==> config.mk <==
export PLATFORM = ihp-sg13g2
export DESIGN_NAME = exp_req_ctrl
export DESIGN_NICKNAME = d
export VERILOG_FILES = /design/src/rtl/exp_req_ctrl.sv
export SDC_FILE = /design/constraint.sdc
export NUM_CORES = 1
export LEC_CHECK = 0
export ABC_AREA = 1
export BUFFER_PORTS_ARGS = -buffer_cell sg13g2_buf_1
export CORE_MARGIN = 22
export CORE_UTILIZATION = 45
export DETAILED_ROUTE_END_ITERATION = 6
export PLACE_DENSITY = 0.7
export SLEW_MARGIN = 30
export SYNTH_ARGS = -nofsm -noshare
export SYNTH_HDL_FRONTEND = slang
export SYNTH_SLANG_ARGS = --single-unit
==> constraint.sdc <==
create_clock -name clk -period 1.32 [get_ports clk]
set_input_delay 0.066 -clock clk [delete_from_list [all_inputs] [get_ports clk]]
set_output_delay 0.066 -clock clk [all_outputs]
set_load 0.02 [all_outputs]
==> src/rtl/exp_req_ctrl.sv <==
// Exception-request source controller: latches device edges and timer ticks, issues one
// prioritised request at a time to CP0, and tracks the in-service source until ERET.
module exp_req_ctrl #(
    parameter int unsigned NSRC        = 3,
    parameter int unsigned TIMER_W     = 16,
    parameter int unsigned ACK_TIMEOUT = 8
) (
    input  logic               clk,
    input  logic               reset,
    input  logic [NSRC-1:0]    dev_req_i,
    input  logic               exp_ack_i,
    input  logic               eret_i,
    input  logic               exp_block_i,
    input  logic               timer_load_i,
    input  logic [TIMER_W-1:0] timer_din_i,
    input  logic               timer_en_i,
    output logic [NSRC-1:0]    exp_src_o,
    output logic [NSRC-1:0]    pending_o,
    output logic [NSRC-1:0]    in_service_o,
    output logic               busy_o,
    output logic               ack_err_o,
    output logic [TIMER_W-1:0] timer_count_o
);

    localparam int unsigned TmoW = (ACK_TIMEOUT > 1) ? $clog2(ACK_TIMEOUT) : 1;
    localparam logic [TmoW-1:0] TmoMax = TmoW'(ACK_TIMEOUT - 1);

    localparam logic [1:0] StIdle    = 2'd0;
    localparam logic [1:0] StReq     = 2'd1;
    localparam logic [1:0] StService = 2'd2;

    logic [1:0]         state_q, state_d;
    logic [NSRC-1:0]    dev_prev_q;
    logic               ack_prev_q;
    logic               block_q;
    logic [TIMER_W-1:0] count_q, count_d;
    logic [TIMER_W-1:0] reload_q, reload_d;
    logic [NSRC-1:0]    pending_q, pending_d;
    logic [NSRC-1:0]    sel_q, sel_d;
    logic [NSRC-1:0]    exp_src_q, exp_src_d;
    logic [NSRC-1:0]    in_service_q, in_service_d;
    logic               ack_err_q, ack_err_d;
    logic [TmoW-1:0]    tmo_q, tmo_d;

    logic               tick;
    logic               ack_rise;
    logic [NSRC-1:0]    rise;
    logic [NSRC-1:0]    clr;
    logic [NSRC-1:0]    first_pend;

    // Periodic interval timer: load beats decrement, reload on the 1 -> reload step.
    always_comb begin
        count_d  = count_q;
        reload_d = reload_q;
        tick     = 1'b0;
        if (timer_load_i) begin
            reload_d = timer_din_i;
            count_d  = timer_din_i;
        end else if (timer_en_i && (count_q != '0)) begin
            if (count_q == TIMER_W'(1)) begin
                tick    = 1'b1;
                count_d = reload_q;
            end else begin
                count_d = count_q - TIMER_W'(1);
            end
        end
    end

    assign rise     = (dev_req_i & ~dev_prev_q) | NSRC'(tick);
    assign ack_rise = exp_ack_i & ~ack_prev_q;

    // Lowest index wins.
    always_comb begin
        first_pend = '0;
        for (int i = int'(NSRC) - 1; i >= 0; i--) begin
            if (pending_q[i]) begin
                first_pend    = '0;
                first_pend[i] = 1'b1;
            end
        end
    end

    always_comb begin
        state_d      = state_q;
        sel_d        = sel_q;
        exp_src_d    = exp_src_q;
        in_service_d = in_service_q;
        ack_err_d    = ack_err_q;
        tmo_d        = tmo_q;
        clr          = '0;
        unique case (state_q)
            StIdle: begin
                // Block must have been low for a full cycle so a Status write has settled.
                if ((pending_q != '0) && !exp_block_i && !block_q) begin
                    state_d   = StReq;
                    sel_d     = first_pend;
                    exp_src_d = first_pend;
                    tmo_d     = '0;
                end
            end
            StReq: begin
                if (ack_rise) begin
                    state_d      = StService;
                    clr          = sel_q;
                    in_service_d = sel_q;
                    exp_src_d    = '0;
                end else if (exp_block_i) begin
                    state_d   = StIdle;
                    exp_src_d = '0;
                end else if (tmo_q == TmoMax) begin
                    state_d   = StIdle;
                    exp_src_d = '0;
                    ack_err_d = 1'b1;
                end else begin
                    tmo_d = tmo_q + TmoW'(1);
                end
            end
            StService: begin
                if (eret_i) begin
                    state_d      = StIdle;
                    in_service_d = '0;
                end
            end
            default: begin
                state_d      = StIdle;
                exp_src_d    = '0;
                in_service_d = '0;
            end
        endcase
    end

    // A new edge on a bit being cleared this cycle stays pending.
    assign pending_d = (pending_q & ~clr) | rise;

    always_ff @(posedge clk or posedge reset) begin
        if (reset) begin
            state_q      <= StIdle;
            dev_prev_q   <= '0;
            ack_prev_q   <= 1'b0;
            block_q      <= 1'b0;
            count_q      <= '0;
            reload_q     <= '0;
            pending_q    <= '0;
            sel_q        <= '0;
            exp_src_q    <= '0;
            in_service_q <= '0;
            ack_err_q    <= 1'b0;
            tmo_q        <= '0;
        end else begin
            state_q      <= state_d;
            dev_prev_q   <= dev_req_i;
            ack_prev_q   <= exp_ack_i;
            block_q      <= exp_block_i;
            count_q      <= count_d;
            reload_q     <= reload_d;
            pending_q    <= pending_d;
            sel_q        <= sel_d;
            exp_src_q    <= exp_src_d;
            in_service_q <= in_service_d;
            ack_err_q    <= ack_err_d;
            tmo_q        <= tmo_d;
        end
    end

    assign exp_src_o     = exp_src_q;
    assign pending_o     = pending_q;
    assign in_service_o  = in_service_q;
    assign busy_o        = (state_q != StIdle);
    assign ack_err_o     = ack_err_q;
    assign timer_count_o = count_q;

endmodule
==> ihp-sg13g2_excerpts/config.mk <==
# Excerpt of ihp-sg13g2/config.mk
# The design's config.mk overrides what is set with ?=.
export DONT_USE_CELLS += \
sg13g2_lgcp_1 \
sg13g2_sighold \
sg13g2_slgcp_1 \
sg13g2_dfrbp_2
export CORE_MARGIN ?= 17.5
export PLACE_DENSITY ?= 0.65
export MIN_ROUTING_LAYER    ?= Metal2
export MAX_ROUTING_LAYER    ?= Metal5
==> ihp-sg13g2_excerpts/tech.lef <==
# Excerpt of ihp-sg13g2/lef/sg13g2_tech.lef
LAYER Metal2
  TYPE ROUTING ;
  DIRECTION VERTICAL ;
  PITCH 0.48 ;
  WIDTH 0.20 ;
END Metal2
LAYER Metal3
  TYPE ROUTING ;
  DIRECTION HORIZONTAL ;
  PITCH 0.42 ;
  WIDTH 0.20 ;
END Metal3
LAYER Metal4
  TYPE ROUTING ;
  DIRECTION VERTICAL ;
  PITCH 0.48 ;
  WIDTH 0.20 ;
END Metal4
LAYER Metal5
  TYPE ROUTING ;
  DIRECTION HORIZONTAL ;
  PITCH 0.42 ;
  WIDTH 0.20 ;
END Metal5
# Excerpt of ihp-sg13g2/lef/sg13g2_stdcell.lef
SITE CoreSite
  CLASS CORE ;
  SIZE 0.48 BY 3.78 ;
END CoreSite
==> ihp-sg13g2_excerpts/setRC.tcl <==
# Excerpt of ihp-sg13g2/setRC.tcl
# Resistance in kohm and capacitance in pF, per um of wire. Final timing uses extracted values instead.
set_layer_rc -layer Metal2 -resistance 2.53519E-03 -capacitance 1.69121E-04
set_layer_rc -layer Metal3 -resistance 1.54329E-03 -capacitance 1.82832E-04
set_layer_rc -layer Metal4 -resistance 6.31424E-04 -capacitance 1.66454E-04
set_layer_rc -layer Metal5 -resistance 6.84051E-04 -capacitance 8.57431E-05
set_wire_rc -signal -resistance 2.07259E-03 -capacitance 1.73072E-04
set_wire_rc -clock -resistance 2.48603E-03 -capacitance 1.44812E-04
==> ihp-sg13g2_excerpts/cells.lib <==
/* An excerpt, not the whole library; the values are those that the flow read. Cells: for some kinds
   of gate, the type with the most instances after synthesis (run 1). It also covers part of the
   worst setup path after layout (run 1). Delay tables are given for some arcs of that path, cut to
   the rows and columns near its slews and loads. Where several tables fit an arc's edges, the
   slowest sets its delay; tables that set no delay on this path are left out. Other cells,
   attributes and tables are omitted. */
/* ihp-sg13g2/lib/sg13g2_stdcell_typ_1p20V_25C.lib */
library (sg13g2_stdcell_typ_1p20V_25C) {
  delay_model : table_lookup;
  capacitive_load_unit (1,pf);
  leakage_power_unit : "1pW";
  time_unit : "1ns";
  voltage_unit : "1V";
  input_threshold_pct_fall : 50;
  input_threshold_pct_rise : 50;
  nom_temperature : 25;
  nom_voltage : 1.2;
  output_threshold_pct_fall : 50;
  output_threshold_pct_rise : 50;
  slew_lower_threshold_pct_fall : 20;
  slew_lower_threshold_pct_rise : 20;
  slew_upper_threshold_pct_fall : 80;
  slew_upper_threshold_pct_rise : 80;
  operating_conditions (sg13g2_stdcell_typ_1p20V_25C) {
    process : 1;
    temperature : 25;
    voltage : 1.2;
  }
  lu_table_template (TIMING_DELAY_7x7ds1) {
    variable_1 : input_net_transition;
    variable_2 : total_output_net_capacitance;
  }
  cell (sg13g2_a21oi_1) {
    area : 9.072;
    pin (Y) {
      direction : "output";
      function : "!((A1*A2)+B1)";
      max_capacitance : 0.3;
      timing () {
        related_pin : "B1";
        timing_sense : negative_unate;
        timing_type : combinational;
        when : "(A1 * !A2)";
        cell_fall (TIMING_DELAY_7x7ds1) {
          index_1 ("0.0186, 0.0966");
          index_2 ("0.001, 0.0234, 0.039");
          values ( \
            "0.0222611, 0.0743531, 0.10908", \
            "0.0440485, 0.120523, 0.158282" \
          );
        }
      }
    }
    pin (A1) {
      direction : "input";
      capacitance : 0.00301392;
    }
    pin (A2) {
      direction : "input";
      capacitance : 0.00304949;
    }
    pin (B1) {
      direction : "input";
      capacitance : 0.00287829;
    }
  }
  cell (sg13g2_buf_2) {
    area : 9.072;
    pin (X) {
      direction : "output";
      function : "A";
      max_capacitance : 0.6;
      timing () {
        related_pin : "A";
        timing_sense : positive_unate;
        timing_type : combinational;
        cell_fall (TIMING_DELAY_7x7ds1) {
          index_1 ("0.0966, 0.174");
          index_2 ("0.001, 0.0468");
          values ( \
            "0.0973287, 0.160149", \
            "0.121182, 0.185907" \
          );
        }
      }
    }
    pin (A) {
      direction : "input";
      capacitance : 0.00261926;
    }
  }
  cell (sg13g2_dfrbpq_1) {
    area : 48.9888;
    cell_leakage_power : 510.516;
    pin (Q) {
      direction : "output";
      function : "IQ";
      max_capacitance : 0.3;
      timing () {
        related_pin : "CLK";
        timing_sense : non_unate;
        timing_type : rising_edge;
        cell_fall (TIMING_DELAY_7x7ds1) {
          index_1 ("0.0186, 0.0966");
          index_2 ("0.001, 0.0234");
          values ( \
            "0.154285, 0.209118", \
            "0.191894, 0.246853" \
          );
        }
      }
    }
    pin (CLK) {
      direction : "input";
      capacitance : 0.00276968;
    }
    pin (D) {
      direction : "input";
      capacitance : 0.00141962;
    }
    pin (RESET_B) {
      direction : "input";
      capacitance : 0.00508666;
    }
    ff (IQ,IQN) {
      clear : "RESET_B'";
      clocked_on : "CLK";
      next_state : "D";
    }
  }
  cell (sg13g2_inv_1) {
    area : 5.4432;
    cell_leakage_power : 63.0032;
    pin (Y) {
      direction : "output";
      function : "!(A)";
      max_capacitance : 0.3;
    }
    pin (A) {
      direction : "input";
      capacitance : 0.00286745;
    }
  }
  cell (sg13g2_nand2_1) {
    area : 7.2576;
    cell_leakage_power : 81.2456;
    pin (Y) {
      direction : "output";
      function : "!(A*B)";
      max_capacitance : 0.3;
    }
    pin (A) {
      direction : "input";
      capacitance : 0.00288593;
    }
    pin (B) {
      direction : "input";
      capacitance : 0.00297812;
    }
  }
  cell (sg13g2_nand2_2) {
    area : 10.8864;
    pin (Y) {
      direction : "output";
      function : "!(A*B)";
      max_capacitance : 0.6;
      timing () {
        related_pin : "A";
        timing_sense : negative_unate;
        timing_type : combinational;
        cell_rise (TIMING_DELAY_7x7ds1) {
          index_1 ("0.0966, 0.174, 0.3294");
          index_2 ("0.001, 0.0468, 0.078");
          values ( \
            "0.0389719, 0.129352, 0.17423", \
            "0.0479238, 0.162963, 0.213153", \
            "0.0586559, 0.215349, 0.278572" \
          );
        }
        cell_fall (TIMING_DELAY_7x7ds1) {
          index_1 ("0.0186, 0.0966, 0.174");
          index_2 ("0.001, 0.0468");
          values ( \
            "0.027759, 0.128487", \
            "0.0486642, 0.169885", \
            "0.0604594, 0.205843" \
          );
        }
      }
    }
    pin (A) {
      direction : "input";
      capacitance : 0.00559162;
    }
    pin (B) {
      direction : "input";
      capacitance : 0.00571313;
    }
  }
  cell (sg13g2_nor2_1) {
    area : 7.2576;
    cell_leakage_power : 82.9235;
    pin (Y) {
      direction : "output";
      function : "!(A+B)";
      max_capacitance : 0.3;
    }
    pin (A) {
      direction : "input";
      capacitance : 0.00304068;
    }
    pin (B) {
      direction : "input";
      capacitance : 0.00291906;
    }
  }
  cell (sg13g2_nor2_2) {
    area : 10.8864;
    pin (Y) {
      direction : "output";
      function : "!(A+B)";
      max_capacitance : 0.3;
      timing () {
        related_pin : "A";
        timing_sense : negative_unate;
        timing_type : combinational;
        cell_rise (TIMING_DELAY_7x7ds1) {
          index_1 ("0.0186, 0.0966, 0.174");
          index_2 ("0.001, 0.0234, 0.039");
          values ( \
            "0.0393946, 0.106203, 0.15156", \
            "0.0627281, 0.136898, 0.183051", \
            "0.0745904, 0.16073, 0.209575" \
          );
        }
      }
    }
    pin (A) {
      direction : "input";
      capacitance : 0.00580332;
    }
    pin (B) {
      direction : "input";
      capacitance : 0.00560432;
    }
  }
  cell (sg13g2_o21ai_1) {
    area : 9.072;
    cell_leakage_power : 126.64;
    pin (Y) {
      direction : "output";
      function : "!((A1+A2)*B1)";
      max_capacitance : 0.3;
    }
    pin (A1) {
      direction : "input";
      capacitance : 0.00337155;
    }
    pin (A2) {
      direction : "input";
      capacitance : 0.0033406;
    }
    pin (B1) {
      direction : "input";
      capacitance : 0.00320963;
    }
  }
}
The excerpt's cells in the synthesized netlist (run 1)
{"cell": "nand2_1", "count": 72, "total_area_um2": 522.5}
{"cell": "dfrbpq_1", "count": 55, "total_area_um2": 2694.4}
{"cell": "inv_1", "count": 54, "total_area_um2": 293.9}
{"cell": "nor2_1", "count": 48, "total_area_um2": 348.4}
{"cell": "o21ai_1", "count": 40, "total_area_um2": 362.9}
{"cell": "a21oi_1", "count": 20, "total_area_um2": 181.4}
{"cell": "nand2_2", "count": 3, "total_area_um2": 32.7}
{"cell": "nor2_2", "count": 3, "total_area_um2": 32.7}
{"cell": "types not in the excerpt (15)", "count": 61, "total_area_um2": 609.6}
{"cell": "total", "count": 356, "total_area_um2": 5078.4}

Slew, load and delay along the final worst setup path (run 1)
Loads are pin plus wire capacitance. Wire resistance can move a delay away from a plain table lookup.
{"block": "layout_path_start", "path_type": "reg-to-reg", "launch_clock_arrival_ns": 0.2280}
{"cell": "dfrbpq_1", "pins": "CLK -> Q", "edges": "rise -> fall", "input_wire_delay_ns": 0.0000, "input_slew_ns": 0.0486, "output_load_pF": 0.0193, "cell_delay_ns": 0.2134, "t_out_ns": 0.4413}
{"cell": "nor2_2", "pins": "A -> Y", "edges": "fall -> rise", "input_wire_delay_ns": 0.0004, "input_slew_ns": 0.0670, "output_load_pF": 0.0177, "cell_delay_ns": 0.1070, "t_out_ns": 0.5487}
{"cell": "nand2_2", "pins": "A -> Y", "edges": "rise -> fall", "input_wire_delay_ns": 0.0001, "input_slew_ns": 0.0915, "output_load_pF": 0.0233, "cell_delay_ns": 0.1054, "t_out_ns": 0.6542}
{"cell": "nor3_2", "pins": "B -> Y", "edges": "fall -> rise", "input_wire_delay_ns": 0.0002, "input_slew_ns": 0.0885, "output_load_pF": 0.0082, "cell_delay_ns": 0.1197, "t_out_ns": 0.7742}
{"cell": "nand4_1", "pins": "A -> Y", "edges": "rise -> fall", "input_wire_delay_ns": 0.0000, "input_slew_ns": 0.0982, "output_load_pF": 0.0066, "cell_delay_ns": 0.1304, "t_out_ns": 0.9046}
{"cell": "nand2_2", "pins": "A -> Y", "edges": "fall -> rise", "input_wire_delay_ns": 0.0001, "input_slew_ns": 0.1146, "output_load_pF": 0.0105, "cell_delay_ns": 0.0609, "t_out_ns": 0.9656}
{"cell": "nand2_2", "pins": "A -> Y", "edges": "rise -> fall", "input_wire_delay_ns": 0.0001, "input_slew_ns": 0.0474, "output_load_pF": 0.0264, "cell_delay_ns": 0.0954, "t_out_ns": 1.0611}
{"cell": "buf_2", "pins": "A -> X", "edges": "fall -> fall", "input_wire_delay_ns": 0.0002, "input_slew_ns": 0.0972, "output_load_pF": 0.0338, "cell_delay_ns": 0.1422, "t_out_ns": 1.2035}
{"cell": "nor2_1", "pins": "B -> Y", "edges": "fall -> rise", "input_wire_delay_ns": 0.0003, "input_slew_ns": 0.0647, "output_load_pF": 0.0047, "cell_delay_ns": 0.0720, "t_out_ns": 1.2758}
{"cell": "a21oi_1", "pins": "B1 -> Y", "edges": "rise -> fall", "input_wire_delay_ns": 0.0001, "input_slew_ns": 0.0634, "output_load_pF": 0.0026, "cell_delay_ns": 0.0394, "t_out_ns": 1.3153}
{"block": "layout_path_end", "arrival_ns": 1.3153, "t_required_ns": 1.4341, "slack_ns": 0.1187}

==> results.yml, run 1 <==
worst_setup_path:
  endpoint: "timer_count_o[4]"
  r2r_start: "timer_count_o[0]"
  startpoint_type: "register"
  required_ps: 1430
  worst-setup-path-type: "reg2reg"
  cp_data_arrival_time_ps: 1320
  r2r_end: "timer_count_o[4]"
  cp_max_fo: 8
  cp-startpoint: "timer_count_o[0]"
  worst-r2r-setup-slack_ps: 120
  end_kind: "register"
  reg2regPathDepth: 9
routing:
  ant_nets: 0
  drc: 0
  drtIter0Drc: 153
  first_pass_iters: 4
  wirelength_um: 10040
  vias: 2545
  wire_per_inst_um: 21.97
  via_per_inst: 5.569
timing:
  period_minus_slack_ps: 1201
  skew_ps: 7.346
  finalHoldViolations: 0
  setup_viol: 0
  rsz0062_at_grt: "false"
  final.period_utilization: 0.9101
  fmax_ghz: 0.8324
  fin_setup_tns_ps: 0
  hold_slack_ps: 14.39
  drv_fanout: 0
  max_slew_margin: 0.8934
  slew_viol_final: 0
  worst_pin_slew_ps: 267.2
pwr:
  p_leak_nw: 323.1
  powerDensity_mw_per_mm2: 625.7
  ir_drop_v: 0.008910
  p_total_mw: 3.754
finish:
  diodes: 0
  fin_cells: 457
  syn_to_final_growth_pct: 18.15
  fillerInstances: 644
  finalNetCount: 484
  drive_gt1_frac: 0.07002
synthesis:
  synth_nets: 382
  yosys.area.top_type_share: 0.5306
  avgSynthCellArea_um2: 14.27
  synth.area.mux_share: 0
  synth.ff_latch_count: 55
  syn_inst: 356
  synthDistinctLibCells: 23
  ys_warn_count: 1
  yosys.area.top_type: "dfrbpq_1"
  yosys.area_share.xor_xnor: 0.008575
  synth_area_leaders: "dfrbpq_1 53%, nand2_1 10%, o21ai_1 7.1%, nor2_1 6.9%, inv_1 5.8%"
  synth_comb_area_leader: "simple AND/OR/NAND/NOR gates"
  yosys.area_share.simple: 0.2655
  synth_seq_area_share: 0.5306
  synth_compound_area_frac: 0.1218
  syn_area_mm2: 0.005079
placement:
  gp_congestion: 0.4994
  hpwlAfterDp_um: 8015
  placed_cells: 435
  portBuffers: 52
grt:
  grt_max_degree: 9
  grt_pass1_vias: 2572
  grt-ovfl-total: 0
  grt_usage: 0.06160
  grt_pass1_wl_um: 15680
  antenna_found_initial: 0
job:
  cap_violations: 0
clock_tree:
  cts-buffers-inserted: 9
  cts.clk_slew.worst_paths_ps: 50
  root_buffer: "buf_4"
  clock_path_buffers: 2
  cts.sinks: 55
  cts_tree: "done"
  cts_max_level: 3
  clk_latency_ps: 230
status:
  status: "finished clean"
die:
  initial_core_util: 0.4691
  die_w_um: 150.2
  die_area_mm2: 0.02257
  io_pins: 53
  fp.coreArea_mm2: 0.01083
  n_tap_cell: 0
  die_h_um: 150.2
  rows: 27
min_path:
  hold_class: "in2reg"
## Yosys cell counts
master    instances
a21o_1            3
nand2b_1          3
nand3_1          20
dfrbpq_1         55
or2_1             1
nand2_1          72
and2_1            1
nor2b_1           8
a221oi_1          1
xnor2_1           3
nand3b_1          1
nor3_2            1
nor2_1           48
buf_4             2
nand4_1           6
nor3_1            2
a22oi_1           2
nand2_2           3
a21oi_1          20
o21ai_1          40
nor2_2            3
inv_1            54
buf_1             7
## power breakdown
part           total [mW]  internal (mW)  switching [mW]
registers            2.57           2.49          0.0882
clock network       0.593          0.254           0.338
logic               0.588          0.222           0.366
total                3.75           2.96           0.793
## worst min-delay path by stage
stage                     cells past startpoint            from  slack, ps            end
after floorplan                               0       exp_ack_i        100     ack_prev_q
after global placement                        1       exp_ack_i        160     ack_prev_q
after detailed placement                      1    dev_req_i[1]        160  dev_prev_q[1]
after CTS                                     3  timer_din_i[0]        0.9    reload_q[0]
after global routing                          3  timer_din_i[7]          5    reload_q[7]
final                                         3  timer_din_i[4]         10    reload_q[4]
## final cells by class
class | count | area [um2] | area share
flip-flops and latches | 55 | 2696 | 0.4494
repair buffers | 100 | 854.6 | 0.1424
multi-input cells | 238 | 2018 | 0.3363
inverters | 54 | 295.7 | 0.04929
clock inverters | 1 | 5.443 | 0.0009072
clock buffers | 9 | 130.6 | 0.02177
## metal layers
metal / routed length (um) / vias to the layer above / global-route usage
Metal1: - / 1374 / -
Metal2: 5109 / 1099 / 0.1532
Metal3: 4511 / 72 / 0.09968
Metal4: 421 / 0 / 0
Metal5: 0 / - / 0
## cells in the final DEF (no fill, tap or decap), types with 4 or more instances in the layout
cell type / n
a21oi_1: 20
nor2_2: 4
dlygate4sd3_1: 9
nand3_1: 20
buf_2: 9
nor2b_1: 8
nand2_2: 4
buf_4: 11
nor2_1: 47
dfrbpq_1: 54
nand2_1: 71
o21ai_1: 40
nand4_1: 6
inv_1: 54
buf_1: 79
## state kept, by name, indices dropped and copies added, names as in the netlist
name	flops
block_q	1
timer_count_o	16
ack_prev_q	1
sel_q	3
reload_q	16
state_q	2
dev_prev_q	3
exp_src_o	3
pending_o	3
tmo_q	3
in_service_o	3
ack_err_o	1
## worst max-delay path, stage by stage, from the launching register on
cell and delay [ps]:
dfrbpq_1 210, nor2_2 110, nand2_2 110, nor3_2 120
nand4_1 130, nand2_2 60, nand2_2 100, buf_2 140
nor2_1 70, a21oi_1 40
## timing repair
item / in CTS / in global routing
hold endpoints to repair: 8 / 2
endpoints found under the setup margin: 0 / 14
setup buffers: 0 / 3
resized for setup: 0 / 10
hold buffers: 7 / 2
## metrics by stage
stage / instance area [um2] / setup WS [ps] / util
after detailed placement: 5665 / 93.25 / 0.5232
after global routing: 6000 / 3.961 / 0.5542
final: 6000 / 118.7 / 0.5542
after CTS: 5915 / 67.55 / 0.5463
after floorplan: 5079 / 82.55 / -
after global placement: 5665 / 144.9 / 0.5232
## cells by family after synthesis
family | Yosys count
AOI/OAI and AO/OA | 66
and+or+nand+nor | 169
buffers and inverters | 63
xor gates and xnor gates | 3
DFF | 55
(Power assumes the default switching activity.)
==> run 2: changes to the inputs <==
CELL_PAD_IN_SITES_DETAIL_PLACEMENT = 1   (was not set)
CELL_PAD_IN_SITES_GLOBAL_PLACEMENT = 1   (was not set)
CORE_UTILIZATION = 39   (was 45)
PLACE_DENSITY = 0.77   (was 0.7)
==> results.yml, run 2 (synthesized netlist as in run 1, its figures left out) <==
status:
  status: "finished clean"
routing:
  vias: 2533
  drtIter0Drc: 112
  wl_metal2_um: 6182
  first_pass_iters: 4
  highest_layer: "Metal4"
  via_per_inst: 5.495
  wire_per_inst_um: 23.84
  metal4RoutedLength_um: 144
  wl_metal3_um: 4661
  ant_nets: 0
  wirelength_um: 10990
  drc: 0
finish:
  drive_gt1_frac: 0.07158
  final_cell_area_mm2: 0.006022
  diodes: 0
  mostFrequentLayoutCells: "82 x buf_1, 71 x nand2_1, 54 x inv_1, 54 x dfrbpq_1, 47 x nor2_1"
  final_common_cell: "buf_1"
  finalNetCount: 488
  syn_to_final_growth_pct: 18.58
timing:
  fin_setup_tns_ps: 0
  period_minus_slack_ps: 1239
  fmax_ghz: 0.8068
  finalHoldViolations: 0
  final.period_utilization: 0.9390
  drv_fanout: 0
  skew_ps: 5.187
  setup_viol: 0
  rsz0062_at_grt: "false"
  max_slew_margin: 0.8792
  worst_pin_slew_ps: 302.9
  slew_viol_final: 0
min_path:
  hold_class: "in2reg"
worst_setup_path:
  crit_chain: "nor2_2, nand2_2, nor3_2, nand4_1, nand2_2, nand2_2, buf_4, o21ai_1"
  end_kind: "register"
  startpoint_type: "register"
  cp_slowest_cell: "dfrbpq_1"
  crit_top_cell: "nand2_2"
  cp_max_fo: 6
  worst-setup-path-type: "reg2reg"
  cp_data_arrival_time_ps: 1330
  required_ps: 1410
  crit_path_max_incr_delay_ps: 210
grt:
  grt-ovfl-total: 0
  grt_usage: 0.06207
  grt_pass1_vias: 2726
  antenna_found_initial: 0
  grt_max_degree: 9
  grt_pass1_wl_um: 17460
die:
  initial_core_util: 0.3937
  die_w_um: 158.1
  n_tap_cell: 0
  fp.coreArea_mm2: 0.01290
  rows: 30
  die_area_mm2: 0.02500
  die_h_um: 158.1
  io_pins: 53
pwr:
  powerDensity_mw_per_mm2: 628.2
  ir_drop_v: 0.008079
  p_leak_nw: 408.3
placement:
  place_area_mm2: 0.005659
  hpwlAfterDp_um: 8816
  portBuffers: 52
  gp_congestion: 0.4956
job:
  cap_violations: 0
clock_tree:
  cts.sinks: 55
  cts-buffers-inserted: 9
  cts_max_level: 3
  cts.clk_slew.worst_paths_ps: 50
  cts_tree: "done"
  clk_latency_ps: 230
  clock_path_buffers: 2
  root_buffer: "buf_4"
-- run 2: changes by cell type in the layout (fill, tap and decap cells not counted) --
cell / change
buf_2: +1
buf_8: -1
buf_4: +1
buf_1: +3
-- run 2: layout make-up --
type / instances / area [um2]
clock buffer: 9 / 130.6
inverter: 54 / 295.7
multi-input combinational: 238 / 2018
clock inverter: 1 / 5.443
timing repair buffer: 104 / 876.4
sequential: 55 / 2696
fill: 955 / 6878
-- run 2: timing repair --
item / in CTS / in global routing
setup buffers: 0 / 6
setup endpoints to repair: 1 / 17
gates resized for setup: 1 / 10
pin swaps: 0 / 1
gates cloned: 0 / 0
hold endpoints to repair: 11 / 0
hold buffers: 9 / 0
-- run 2: layer usage --
layer / track usage / vias up
Metal1: - / 1383
Metal2: 0.1630 / 1123
Metal3: 0.09376 / 27
Metal4: 0 / 0
Metal5: 0 / -
-- run 2: stage by stage --
step | setup WS, ps | power [mW] | instances | hold slack, ps | utilization
after floorplan | 82.55 | 2.960 | 356 | 98.23 | -
after global placement | 31.04 | 3.159 | 436 | 162.0 | 0.4387
after detailed placement | 15.00 | 3.184 | 436 | 163.1 | 0.4387
after CTS | 3.277 | 3.811 | 455 | 0.8894 | 0.4608
after global routing | 0.6604 | 3.964 | 461 | 2.578 | 0.4668
final | 80.58 | 3.783 | 461 | 9.497 | 0.4668
-- run 2: where the power goes --
part / internal, mW / switching [mW] / total, mW
logic: 0.223 / 0.375 / 0.598
registers: 2.48 / 0.0898 / 2.57
clock network: 0.254 / 0.356 / 0.610
-- run 2: final timing paths --
| kind | slack, ps | start | end | depth (start not counted) |
|---|---|---|---|---|
| setup reg to reg | 80 | timer_count_o[0] | timer_count_o[7] | 8 |
| hold / removal | 9 | timer_din_i[9] | reload_q[9] | 3 |
| setup / recovery | 80 | timer_count_o[0] | timer_count_o[7] | 8 |
| hold reg to reg | 270 | dev_prev_q[1] | pending_o[1] | 1 |
| max in group asynchronous | 750 | reset | pending_o[1] | 4 |
| min in group asynchronous | 120 | reset | tmo_q[1] | 2 |
-- run 2: critical path, delay by kind of cell, from the launching register on --
family                 cells  cell delay [ps]
AO/OA/AOI/OAI              1              110
buffers and inverters      1              120
flip-flops                 1              210
AND/OR/NAND/NOR            6              660
==> run 3: changes to the inputs <==
GPL_TIMING_DRIVEN = 0   (was not set)
TNS_END_PERCENT = 1   (was not set)
==> results.yml, run 3 (synthesized netlist as in run 1, its figures left out) <==
grt:
  grt_pass1_wl_um: 19370
  top_usage_layer: "Metal2"
  grtUsagemetal3: 0.1022
  antenna_found_initial: 0
  grt_pass1_vias: 2828
  grt_usage: 0.07080
  grt-ovfl-total: 0
  grt_use_metal4: 0.002823
  grt_max_degree: 9
  grtUsagemetal2: 0.1893
routing:
  wl_metal3_um: 5269
  metal4RoutedLength_um: 572
  first_pass_iters: 4
  ant_nets: 0
  vias: 2690
  wirelength_um: 12640
  wl_metal2_um: 6795
  via_per_inst: 5.736
  drtIter0Drc: 185
  wire_per_inst_um: 26.95
  drc: 0
pwr:
  powerDensity_mw_per_mm2: 622.8
  ir_drop_v: 0.006212
  p_total_mw: 3.838
  p_leak_nw: 401.3
finish:
  syn_to_final_growth_pct: 21.36
  ff_latch_area_mm2: 0.002713
  fillerInstances: 954
  fin_cells: 469
  multi_input_area_mm2: 0.002036
  mostFrequentLayoutCells: "92 x buf_1, 69 x nand2_1, 53 x inv_1"
  diodes: 0
  finish.utilization: 0.4778
  drive_gt1_frac: 0.09168
  final_cell_area_mm2: 0.006164
  final_common_cell: "buf_1"
  finalNetCount: 496
clock_tree:
  clock_path_buffers: 2
  clk_latency_ps: 240
  cts-buffers-inserted: 9
  cts_tree: "done"
  cts.sinks: 55
  root_buffer: "buf_4"
  cts.clk_slew.worst_paths_ps: 60
  cts_max_level: 3
timing:
  skew_ps: 10.70
  rsz0062_at_grt: "true"
  drv_fanout: 0
  hold_slack_ps: 11.79
  finalHoldViolations: 0
  fin_setup_tns_ps: 0
  period_minus_slack_ps: 1311
  slew_viol_final: 0
  fmax_ghz: 0.7630
  final.period_utilization: 0.9929
  worst_pin_slew_ps: 342.3
  max_slew_margin: 0.8635
  worst_slack_ps: 9.375
  setup_viol: 0
die:
  io_pins: 53
  fp.coreArea_mm2: 0.01290
  die_h_um: 158.1
  die_area_mm2: 0.02500
  initial_core_util: 0.3937
  die_w_um: 158.1
  rows: 30
  n_tap_cell: 0
placement:
  hpwlAfterDp_um: 9630
  portBuffers: 51
  placed_cells: 427
  gp_congestion: 0.4967
  dp_slack_ps: -569.6
  place_area_mm2: 0.005594
worst_setup_path:
  required_ps: 1440
  startpoint_type: "register"
  end_kind: "register"
  cp_max_fo: 8
  worst-setup-path-type: "reg2reg"
  cp_data_arrival_time_ps: 1430
status:
  status: "finished clean"
job:
  cap_violations: 0
min_path:
  hold_class: "in2reg"
run 3: cell count changes in the layout (fill, tap and decap cells not counted), moves of 2 or more:
cell           previous run  this run
dfrbpq_2                  1        10
nor2_1                   47        44
nor2_2                    4         7
nand2_1                  71        69
dfrbpq_1                 54        45
buf_4                    12        14
nand2_2                   4         6
dlygate4sd3_1             9        12
buf_2                    10         2
buf_1                    82        92
run 3: path summary, 6_finish.rpt:
| path | start | to | slack, ps | depth (start not counted) |
|---|---|---|---|---|
| min in group asynchronous | reset | timer_count_o[13] | 250 | 3 |
| max reg2reg | timer_count_o[6] | timer_count_o[4] | 9 | 11 |
| min reg2reg | dev_prev_q[1] | pending_o[1] | 260 | 1 |
| min | timer_din_i[4] | reload_q[4] | 10 | 3 |
| max | timer_count_o[6] | timer_count_o[4] | 9 | 11 |
| max in group asynchronous | reset | in_service_o[2] | 650 | 5 |
run 3: final cells by class:
| cell class | instances | share of cell area |
|---|---|---|
| sequential | 55 | 0.4401 |
| multi-input combinational | 238 | 0.3303 |
| timing repair buffer | 103 | 0.1457 |
| inverter | 54 | 0.04887 |
| clock buffer | 9 | 0.02120 |
| buffer | 9 | 0.01295 |
| clock inverter | 1 | 0.0008831 |
run 3: what timing repair did:
item                                    in CTS  in global routing
endpoints found under the hold margin       13                  0
setup buffers                               18                  2
hold buffers                                12                  0
endpoints found under the setup margin      17                 16
pin swaps                                    8                  7
gates resized for setup                     22                  6
run 3: per-layer routing:
layer	share of wire	vias up
Metal3	0.42	62
Metal2	0.54	1224
Metal4	0.045	0
Metal5	0	-
Metal1	-	1404
run 3: critical path: stages, from the launching register on:
cell and delay [ps]:
dfrbpq_2 200, nor2_2 80, nand2_2 80, nor3_2 110
nand4_1 160, nand2_2 70, buf_8 100, nand2_2 70
buf_4 110, buf_4 100, nor2_1 70, a21oi_1 40
run 3: report_power, final:
part | internal [mW] | switching, mW
Combinational | 0.235 | 0.390
Sequential | 2.49 | 0.102
Clock | 0.254 | 0.363
Total | 2.98 | 0.854
